**src/rtl/neuron_mac_sequencer.sv**
```systemverilog
// neuron_mac_sequencer
// Streams one neuron's activation/weight pairs from two synchronous-read
// memories into an external pipelined fixed-point multiplier. It accumulates
// the returned products with saturation, adds the bias, clamps the sum to
// DATA_WIDTH and pulses done_out alongside the registered result.
module neuron_mac_sequencer #(
  parameter int DATA_WIDTH           = 16,
  parameter int FIXED_POINT_POSITION = 10,
  parameter int NUM_INPUTS           = 8,
  parameter int ADDR_WIDTH           = (NUM_INPUTS > 1) ? $clog2(NUM_INPUTS) : 1,
  parameter int MULT_LATENCY         = 3,
  parameter int ACC_WIDTH            = 32
) (
  input  logic                    clk_in,
  input  logic                    rst_in,
  input  logic                    start_in,
  input  logic [DATA_WIDTH-1:0]   bias_in,
  output logic [ADDR_WIDTH-1:0]   data_addr_out,
  output logic [ADDR_WIDTH-1:0]   weight_addr_out,
  input  logic [DATA_WIDTH-1:0]   data_in,
  input  logic [DATA_WIDTH-1:0]   weight_in,
  output logic [DATA_WIDTH-1:0]   multiplicand_out,
  output logic [DATA_WIDTH-1:0]   multiplier_out,
  input  logic [2*DATA_WIDTH-1:0] product_in,
  output logic                    busy_out,
  output logic                    done_out,
  output logic [DATA_WIDTH-1:0]   result_out,
  output logic                    overflow_out
);

  // Slot tags: stage 0 = read data valid, stage 1 = operands valid,
  // last stage = matching product present on product_in.
  localparam int PIPE_DEPTH = 2 + MULT_LATENCY;
  localparam logic [ADDR_WIDTH-1:0] LAST_ADDR = ADDR_WIDTH'(NUM_INPUTS - 1);
  localparam logic [ACC_WIDTH-1:0]  ACC_MAX   = {1'b0, {(ACC_WIDTH-1){1'b1}}};
  localparam logic [ACC_WIDTH-1:0]  ACC_MIN   = {1'b1, {(ACC_WIDTH-1){1'b0}}};
  localparam logic [DATA_WIDTH-1:0] DATA_MAX  = {1'b0, {(DATA_WIDTH-1){1'b1}}};
  localparam logic [DATA_WIDTH-1:0] DATA_MIN  = {1'b1, {(DATA_WIDTH-1){1'b0}}};

  // Reject parameter sets the datapath cannot represent.
  if (ACC_WIDTH < 2*DATA_WIDTH || NUM_INPUTS < 1 ||
      FIXED_POINT_POSITION < 0 || FIXED_POINT_POSITION >= DATA_WIDTH) begin : g_bad_params
    $error("neuron_mac_sequencer: illegal parameter combination");
  end

  typedef enum logic [1:0] {IDLE, ISSUE, DRAIN, FINISH} state_t;

  state_t                  state_reg;
  logic [ADDR_WIDTH-1:0]   addr_reg;
  logic                    vld_reg [PIPE_DEPTH];
  logic [DATA_WIDTH-1:0]   mcand_reg;
  logic [DATA_WIDTH-1:0]   mplier_reg;
  logic [DATA_WIDTH-1:0]   bias_reg;
  logic [DATA_WIDTH-1:0]   result_reg;
  logic [ACC_WIDTH-1:0]    acc_reg;
  logic                    acc_ovf_reg;
  logic                    busy_reg;
  logic                    done_reg;
  logic                    ovf_out_reg;

  logic                    issue_now;
  logic [ACC_WIDTH:0]      acc_ext;
  logic [ACC_WIDTH:0]      prod_ext;
  logic [ACC_WIDTH:0]      acc_sum;
  logic                    acc_sum_ovf;
  logic [ACC_WIDTH:0]      bias_ext;
  logic [ACC_WIDTH:0]      fin_sum;
  logic                    fin_fits;
  logic [DATA_WIDTH-1:0]   fin_sat;

  assign issue_now = (state_reg == ISSUE);

  // One extra bit of headroom so a single add never wraps before the clamp.
  assign acc_ext     = {acc_reg[ACC_WIDTH-1], acc_reg};
  assign prod_ext    = {{(ACC_WIDTH+1-2*DATA_WIDTH){product_in[2*DATA_WIDTH-1]}}, product_in};
  assign acc_sum     = acc_ext + prod_ext;
  assign acc_sum_ovf = acc_sum[ACC_WIDTH] ^ acc_sum[ACC_WIDTH-1];

  // The final sum fits DATA_WIDTH only when all bits above the result sign agree.
  assign bias_ext = {{(ACC_WIDTH+1-DATA_WIDTH){bias_reg[DATA_WIDTH-1]}}, bias_reg};
  assign fin_sum  = acc_ext + bias_ext;
  assign fin_fits = (&fin_sum[ACC_WIDTH:DATA_WIDTH-1]) | ~(|fin_sum[ACC_WIDTH:DATA_WIDTH-1]);
  assign fin_sat  = fin_fits ? fin_sum[DATA_WIDTH-1:0]
                             : (fin_sum[ACC_WIDTH] ? DATA_MIN : DATA_MAX);

  genvar gi;
  generate
    for (gi = 0; gi < PIPE_DEPTH; gi++) begin : g_vld
      if (gi == 0) begin : g_head
        // Tag a slot for every address issued.
        always_ff @(posedge clk_in) begin
          if (rst_in) vld_reg[gi] <= 1'b0;
          else        vld_reg[gi] <= issue_now;
        end
      end else begin : g_tail
        // Walk the tag forward in step with the data/multiplier pipeline.
        always_ff @(posedge clk_in) begin
          if (rst_in) vld_reg[gi] <= 1'b0;
          else        vld_reg[gi] <= vld_reg[gi-1];
        end
      end
    end
  endgenerate

  // Register memory read data as multiplier operands; hold when no slot is valid.
  always_ff @(posedge clk_in) begin
    if (rst_in) begin
      mcand_reg  <= '0;
      mplier_reg <= '0;
    end else if (vld_reg[0]) begin
      mcand_reg  <= data_in;
      mplier_reg <= weight_in;
    end
  end

  // Saturating accumulation of tagged products; cleared on an accepted start.
  always_ff @(posedge clk_in) begin
    if (rst_in) begin
      acc_reg     <= '0;
      acc_ovf_reg <= 1'b0;
    end else if (state_reg == IDLE && start_in) begin
      acc_reg     <= '0;
      acc_ovf_reg <= 1'b0;
    end else if (vld_reg[PIPE_DEPTH-1]) begin
      if (acc_sum_ovf) begin
        acc_reg     <= acc_sum[ACC_WIDTH] ? ACC_MIN : ACC_MAX;
        acc_ovf_reg <= 1'b1;
      end else begin
        acc_reg     <= acc_sum[ACC_WIDTH-1:0];
      end
    end
  end

  // Run sequencing with registered address, status and result outputs.
  always_ff @(posedge clk_in) begin
    if (rst_in) begin
      state_reg   <= IDLE;
      addr_reg    <= '0;
      bias_reg    <= '0;
      busy_reg    <= 1'b0;
      done_reg    <= 1'b0;
      result_reg  <= '0;
      ovf_out_reg <= 1'b0;
    end else begin
      done_reg <= 1'b0;
      case (state_reg)
        IDLE: begin
          addr_reg <= '0;
          if (start_in) begin
            bias_reg  <= bias_in;
            busy_reg  <= 1'b1;
            state_reg <= ISSUE;
          end
        end
        ISSUE: begin
          if (addr_reg == LAST_ADDR) begin
            addr_reg  <= '0;
            state_reg <= DRAIN;
          end else begin
            addr_reg  <= addr_reg + 1'b1;
          end
        end
        DRAIN: begin
          // Tags form one contiguous burst, so a valid head with an empty
          // stage behind it is the final product of the run.
          if (vld_reg[PIPE_DEPTH-1] && !vld_reg[PIPE_DEPTH-2]) state_reg <= FINISH;
        end
        FINISH: begin
          result_reg  <= fin_sat;
          ovf_out_reg <= acc_ovf_reg | ~fin_fits;
          done_reg    <= 1'b1;
          busy_reg    <= 1'b0;
          state_reg   <= IDLE;
        end
        default: state_reg <= IDLE;
      endcase
    end
  end

  assign data_addr_out    = addr_reg;
  assign weight_addr_out  = addr_reg;
  assign multiplicand_out = mcand_reg;
  assign multiplier_out   = mplier_reg;
  assign busy_out         = busy_reg;
  assign done_out         = done_reg;
  assign result_out       = result_reg;
  assign overflow_out     = ovf_out_reg;

endmodule

```
**config.mk**
```make
export PLATFORM = asap7
export DESIGN_NAME = neuron_mac_sequencer
export DESIGN_NICKNAME = d
export VERILOG_FILES = /design/src/rtl/neuron_mac_sequencer.sv
export SDC_FILE = /design/constraint.sdc
export NUM_CORES = 1
export LEC_CHECK = 0
export BUFFER_PORTS_ARGS = -buffer_cell BUFx2_ASAP7_75t_R
export CORE_MARGIN = 2.5
export CORE_UTILIZATION = 50
export CORNER = WC
export CTS_BUF_LIST = BUFx16f_ASAP7_75t_R
export CTS_CLUSTER_SIZE = 16
export DETAILED_ROUTE_END_ITERATION = 7
export GPL_TIMING_DRIVEN = 0
export PLACE_DENSITY = 0.76
export SLEW_MARGIN = 25
export SYNTH_ARGS = -nofsm -noshare
export SYNTH_HDL_FRONTEND = slang
export SYNTH_SLANG_ARGS = --single-unit
```
**constraint.sdc**
```tcl
# times in ps, capacitances in fF
create_clock -name clk_in -period 3230 [get_ports clk_in]
set_clock_uncertainty 20 [all_clocks]
set_input_delay 484.5 -clock clk_in [delete_from_list [all_inputs] [get_ports clk_in]]
set_output_delay 484.5 -clock clk_in [all_outputs]
set_load 3 [all_outputs]
```
Word level (Yosys, flattened, before mapping). Memories as Yosys holds them, arrays and structs flattened. Index checks and enable logic that the tools add are counted.

$add $sub $neg: 3. Equality and inequality tests: 7. Mux-type cells: 21. Bitwise gates (word level): 10. Reductions and logical operators: 13.

Operators with widths (count): 32-bit 2-to-1 mux (2); 32-bit by 16-bit adder with 33-bit output (1); 32-bit by 32-bit adder with 33-bit output (1); 16-bit 2-to-1 mux (2); 18-bit AND reduction (1); 18-bit OR reduction (1); 1-bit 2-to-1 mux (10); 2-bit one-hot mux with 4 select lines (1); 1-bit OR (7); 2-bit 2-to-1 mux (3); 3-bit one-hot mux with 2 select lines (1); 2-bit AND reduction (3); 2-bit equality test (second input constant) (2); 2-bit != test (second input constant) (2); 2-bit nonzero test (2); 3-bit by 1-bit adder with 3-bit output (second input constant) (1); 3-bit equality test (second input constant) (1); 3-bit 2-to-1 mux (1); 3-bit AND reduction (1); 2-bit by 1-bit equality test with 1-bit output (second input constant) (1); 1-bit logical AND (2); 2-bit zero test (1); 2-bit by 1-bit != test with 1-bit output (second input constant) (1); 1-bit NOT (2); 4 further kinds (4).

Register bits: 105. Memory bits (writable): 5. Bits of input ports: 83. Output and inout bits: 57. Word-level logic and storage cells: 66. Memories kept: 1.

Memories: vld_reg (words 5, bits a word 1, read ports 5, clocked after Yosys merged registers in 0, write ports 5, RTL line 50) `logic vld_reg [PIPE_DEPTH];`.

Longest topological paths before layout. Gate-level depths: netlist of run 1.

Word-level depth: 6. Mapped depth: 21. Mapped depth without buffers: 18.

Worst setup path after synthesis of run 1. No wires, ideal clock.

Path kind: in2reg. Start point: input port product_in[17]. End point: register acc_reg[15]. Setup time: 27.6 ps. Arrival: 1345.5 ps. Data required time: 3182.4 ps. Setup slack: 1837.0 ps. Stages: 17. Buffers on the path: 2. Cell sequence: XNOR2x2 -> AND2x2 -> AO21x1 -> AO21x1 -> AO21x1 -> OR3x1 -> OA21x2 -> MAJx2 -> MAJx2 -> MAJx2 -> MAJx2 -> FAx1 -> XOR2x2 -> BUFx2 -> AO21x1 -> OA211x2 -> BUFx2.

Word-level cells in the longest chain between the ends: 3. Elaborated cells between the ends (all ways): 4. Classes of those cells: add/sub (1); mux (2); bitwise (1).

Ends and longest elaborated chain: from (decl) (RTL line 24) `input logic [2*DATA_WIDTH-1:0] product_in,`; 32-bit by 32-bit adder with 33-bit output * (RTL line 76) `assign acc_sum = acc_ext + prod_ext;`; 32-bit 2-to-1 mux / 1-bit bitwise XOR (equally long branches) (RTL line 126, 77); 32-bit 2-to-1 mux * (RTL line 125) `if (acc_sum_ovf) begin`; to (signal assigned) (RTL line 126) `acc_reg <= acc_sum[ACC_WIDTH] ? ACC_MIN : ACC_MAX;`; to (signal assigned) (RTL line 129) `acc_reg <= acc_sum[ACC_WIDTH-1:0];`; to (decl) (RTL line 55) `logic [ACC_WIDTH-1:0] acc_reg;`.

Every way passes the cells marked *; elsewhere a longest branch is shown, timed or not. A chain may end at the register's enable or synchronous reset.

Final worst setup path of run 1.
Start point: input port product_in[1]. End point: register acc_reg[23].

The elaborated chain is that of the path after synthesis.

==> metrics, run 1 <==
startpoint types=input port; Post-synth top flop=DFFHQNx1; initial core utilization=51.6%; Avg Cell Area, Syn=0.119 um^2; CTS tree=built; die width=between 20 and 25 um; Inserted Clock Buffers=9; setup TNS=0 ps; Clock transition at path regs=approximately 24 ps; Final Max Slew Viols=0; power per standard cell area=between 500 and 600 nW/um^2; Post-Place Cells=1381; ANT nets after route=0; Post-layout nets=1364; Syn Inst Count=1125; post-DR wirelength/cell=2.24 um; synthesized area=about 130 um^2; # port buffers=138; Max clock buf depth=2; status=finished clean; hold path depth=1; Vias=~10k; Die ar.=457 um^2; DR DRC count=0; Slew @ Worst Pin=175 ps; share of cells above drive strength 1=55.1%; Async SR Flop Fraction=0%; unrepaired setup endpoints after global routing=false; Synthesized Nets=1212; CP Max Fanout=10; GPL Wtd Cong=0.560; Worst Setup End Kind=flip-flop; I/O pin total=140; largest net degree at the start of global routing=25; Antenna diodes=0; Crit Path Class=input port to flip-flop; min Tclk post-route=approximately 1500 ps; CTS sink count=between 100 and 150; Tot GR Track Use=~8.0%; Worst Setup SP=product_in[1]; Hold Fails Final Rpt=0; max-cap violation count=0; Reg2Reg Depth=22; Req. time, crit path=3259 ps; R2R Path Start=acc_reg[17]; leak pwr=about 2100 nW; sequential element share of the synthesized area=23.9%; vias in the first global route=9206; Routed WL=3.14 mm; Row Count=roughly 60; first-pass GRT wire length=4.77 mm; Yosys Warn Count=1; GRT overflow=0; Hold Path Class=flip-flop to flip-flop; number of H-tree levels=3; Post-CTS Setup Repair Bufs=0; Area Overhead vs Synth=14.3%; Pre-antenna DRT Iters=4; commonest non-fill, non-tap cells in the layout=279 x BUFx2, 119 x INVx1, 110 x DFFHQNx1; HPWL Detailed=2.57 mm; HP Start=vld_reg[2]; Iter 0 DRT Violations=255; Post-Layout Cell Count=1400; Achievable Freq=682 MHz; Max rail drop VDD=0.439 mV; max FFs per register=32; via/cell ratio=around 7.4; register bit count reported by yosys=110; die extent in y=21.4 um; Yosys cell types=41; final setup vio count=0; root buf cell=BUFx16f; WP data arrival=1496 ps; CTS Hold Buffers Added=0; Clk Latency, worst-skew pair=71 ps; Resized Gates After CTS=0; Slew HR=45.3%; most common cell after layout, fill and taps aside=BUFx2; CORE AREA=260 um^2; Tcrit/Tclk final=45.4%
worst max-delay path: stages:
cell	delay, ps
BUFx2	31
AO22x1	39
AO22x1	44
OA211x2	58
OA21x2	41
OA21x2	41
OA21x2	45
OA21x2	45
MAJx2	45
MAJx2	50
MAJx2	46
MAJx2	45
FAx1	128
BUFx2	47
BUFx2	35
BUFx2	33
XOR2x2	69
BUFx2	61
AO21x1	35
OA211x2	39
BUFx2	26
layer usage:
metal	global-route usage (%)	routed length (um)
M7	0	0
M6	0	0
M5	2.19	103
M4	2.30	339
M3	15.4	1430
M2	18.8	1270
cell type report:
type	instances	area, um^2
fill	1378	107
multi-input combinational	750	85.7
inverter	119	5.21
buffer	146	11.0
sequential	110	32.1
clock buffer	9	2.89
clock inverter	7	2.57
timing repair buffer	141	10.3
tap	118	3.44
through the flow:
step | hold WS (ps) | utilization (%) | setup WS [ps] | instance area [um^2] | power [W]
6_report | 53.3 | 59.0 | 1763 | 153 | 0.0000867
4_1_cts | 54.2 | 58.9 | 1788 | 153 | 0.0000869
2_1_floorplan | 51.6 | - | 1837 | 134 | 0.0000510
3_5_place_dp | 54.4 | 56.8 | 1712 | 147 | 0.0000552
5_1_grt | 57.2 | 59.0 | 1738 | 153 | 0.0000888
3_3_place_gp | 53.7 | 56.8 | 1719 | 147 | 0.0000550
synthesized netlist by cell type (28+ instances only):
library cell / count / area [um^2]
XOR2x2: 28 / 4.49
OA21x2: 54 / 5.51
AND2x2: 51 / 4.46
OA211x2: 102 / 11.9
INVx1: 119 / 5.21
DFFHQNx1: 110 / 32.1
BUFx2: 138 / 10.1
AO21x1: 63 / 5.51
OR2x2: 30 / 2.62
XNOR2x2: 82 / 13.2
NAND2x1: 88 / 7.70
OR3x1: 32 / 2.80
final timing paths:
kind | end | slack [ps]
hold / removal | vld_reg[3] | 53
setup reg to reg | acc_reg[23] | 2051
hold reg to reg | vld_reg[3] | 53
setup / recovery | acc_reg[23] | 1763
cells by family after synthesis:
group	share of synthesized area, %
fa+ha+maj	3.16
xor+xnor	13.9
flops	23.9
buf+inv	12.1
simple gates	21.2
compound gates	25.7
report_power, final:
group	switching [W]	total [W]	leakage [nW]	internal, W
combinational	0.00000834	0.0000195	1760	0.00000941
clock	0.0000153	0.0000324	85.1	0.0000170
sequential	0.00000123	0.0000348	288	0.0000333
total	0.0000248	0.0000867	2140	0.0000597
Power figures use the tool's default switching activity.
==> inputs of run 2 (changes only) <==
--- a/config.mk
+++ b/config.mk
@@ -13,7 +13,7 @@
 export CTS_CLUSTER_SIZE = 16
 export DETAILED_ROUTE_END_ITERATION = 7
 export GPL_TIMING_DRIVEN = 0
-export PLACE_DENSITY = 0.76
+export PLACE_DENSITY = 0.79
 export SLEW_MARGIN = 25
 export SYNTH_ARGS = -nofsm -noshare
 export SYNTH_HDL_FRONTEND = slang
==> constraint.sdc (replaced) <==
# times in ps, capacitances in fF
create_clock -name clk_in -period 1290 [get_ports clk_in]
set_clock_uncertainty 20 [all_clocks]
set_input_delay 193.5 -clock clk_in [delete_from_list [all_inputs] [get_ports clk_in]]
set_output_delay 193.5 -clock clk_in [all_outputs]
set_load 3 [all_outputs]
==> metrics, run 2 (synthesized netlist as in run 1, its figures left out) <==
Comb pwr share=21.6%; I/O pin total=140; WL M4=365 um; initial core utilization=between 50% and 60%; max FFs per register=32; Slew @ Worst Pin=between 200 and 250 ps; Area Overhead vs Synth=14.0%; Worst Setup End Kind=flip-flop; Die ar.=~460 um^2; Hold Fails Final Rpt=0; CTS sink count=110; leak pwr=2130 nW; commonest non-fill, non-tap cells in the layout=276 x BUFx2, 119 x INVx1, 110 x DFFHQNx1; Crit Path Class=flip-flop to flip-flop; Cell Int Power=0.000149 W; Antenna diodes=0; setup TNS=0 ps; post-route setup slack=135 ps; DR DRC count=0; power per standard cell area=~1400 nW/um^2; Hold WS=53.4 ps; min Tclk post-route=1155 ps; Pre-antenna DRT Iters=7; Sw Ratio=slightly below 30%; share of cells above drive strength 1=55.0%; Clock transition at path regs=26 ps; Tot GR Track Use=7.93%; max-cap violation count=0; Req. time, crit path=1317 ps; status=finished clean; Post-layout nets=around 1.4k; fill count=1374; Achievable Freq=roughly 870 MHz; M3 Wirelength=1.45 mm; Tcrit/Tclk final=between 80% and 90%; switching power total=0.0000621 W; clock share of power=37.8%; most common cell after layout, fill and taps aside=BUFx2; Row Count=59; die width=21.4 um; unrepaired setup endpoints after global routing=false; Clk Latency, worst-skew pair=72 ps; DP Area=147 um^2; Final Max Slew Viols=0; number of H-tree levels=3; via/cell ratio=7.42; Multi-input gate area=85.7 um^2; Max rail drop VDD=1.24 mV; sequential share of power=40.6%; Final Cell Area=153 um^2; # port buffers=138; vias in the first global route=9232; Iter 0 DRT Violations=227; root buf cell=BUFx16f; Routed WL=3.12 mm; Vias=~10k; wl on M2=1.22 mm; largest net degree at the start of global routing=25; CTS Hold Buffers Added=0; area taken by flip-flops and latches=32.1 um^2; startpoint types=flip-flop; total power=0.000214 W; Max clock buf depth=2; final setup vio count=0; Post-CTS Setup Repair Bufs=0; CTS tree=built; first-pass GRT wire length=4.75 mm; WP data arrival=1182 ps; GRT overflow=0; CORE AREA=260 um^2; Post-Place Setup Slack=72.9 ps; Slew HR=between 30% and 40%; Hold Path Class=flip-flop to flip-flop; die extent in y=21.4 um; GPL Wtd Cong=0.555; Resized Gates After CTS=0; Inserted Clock Buffers=9; HPWL Detailed=2.60 mm; CP Max Fanout=10; ANT nets after route=0; post-DR wirelength/cell=2.23 um
## run 2: cell count changes in the layout (fill, tap and decap cells not counted), sizes merged
cell / before / now
BUF: 296 / 293
CKINVDC: 7 / 6
INV: 119 / 120
## run 2: power groups by stage
stage | Clock [W] | Combinational, W | Sequential [W]
3_3_place_gp | 0 | 0.0000455 | 0.0000891
6_report | 0.0000808 | 0.0000462 | 0.0000866
5_1_grt | 0.0000835 | 0.0000481 | 0.0000868
4_1_cts | 0.0000812 | 0.0000461 | 0.0000867
3_5_place_dp | 0 | 0.0000460 | 0.0000892
2_1_floorplan | 0 | 0.0000361 | 0.0000887
## run 2: worst paths after layout
path                     to  cells past startpoint  slack, ps       start
max          result_out[10]                     19        135  acc_reg[6]
min              vld_reg[3]                      1         53  vld_reg[2]
max reg2reg  result_out[10]                     19        135  acc_reg[6]
min reg2reg      vld_reg[3]                      1         53  vld_reg[2]
## run 2: area by class of cell
type,instances,area share [%]
clock inverter,7,1.52
timing repair buffer,138,6.59
sequential,110,21.0
inverter,119,3.41
tap,118,2.25
buffer,146,7.18
multi-input combinational,750,56.2
clock buffer,9,1.89
## run 2: stage by stage
step           cells  util [%]
6_report        1397      58.8
5_1_grt         1397      58.8
4_1_cts         1397      58.8
3_5_place_dp    1381      56.8
3_3_place_gp    1381      56.8
2_1_floorplan   1125         -
## run 2: per-layer routing
metal | vias up | global-route usage [%] | part of all wire (%)
M6 | 0 | 0 | 0
M3 | 629 | 15.6 | 47
M2 | 5591 | 18.6 | 39
M1 | 4082 | - | -
M4 | 64 | 2.59 | 12
M7 | - | 0 | 0
M5 | 0 | 1.67 | 2.5
## run 2: worst max-delay path, stage by stage, from the launching register on
cell and delay (ps):
DFFHQNx1 117, XNOR2x2 79, OR4x1 59, OA211x2 64, OA221x2 65, OR5x1 76
AO21x1 44, OR4x1 64, AOI21x1 25, FAx1 135, INVx1 26, OR4x1 61
NAND2x1 19, AND4x1 51, NAND3x1 19, OA21x2 44, BUFx6f 33, NOR3x1 31
BUFx3 48, AO221x2 44
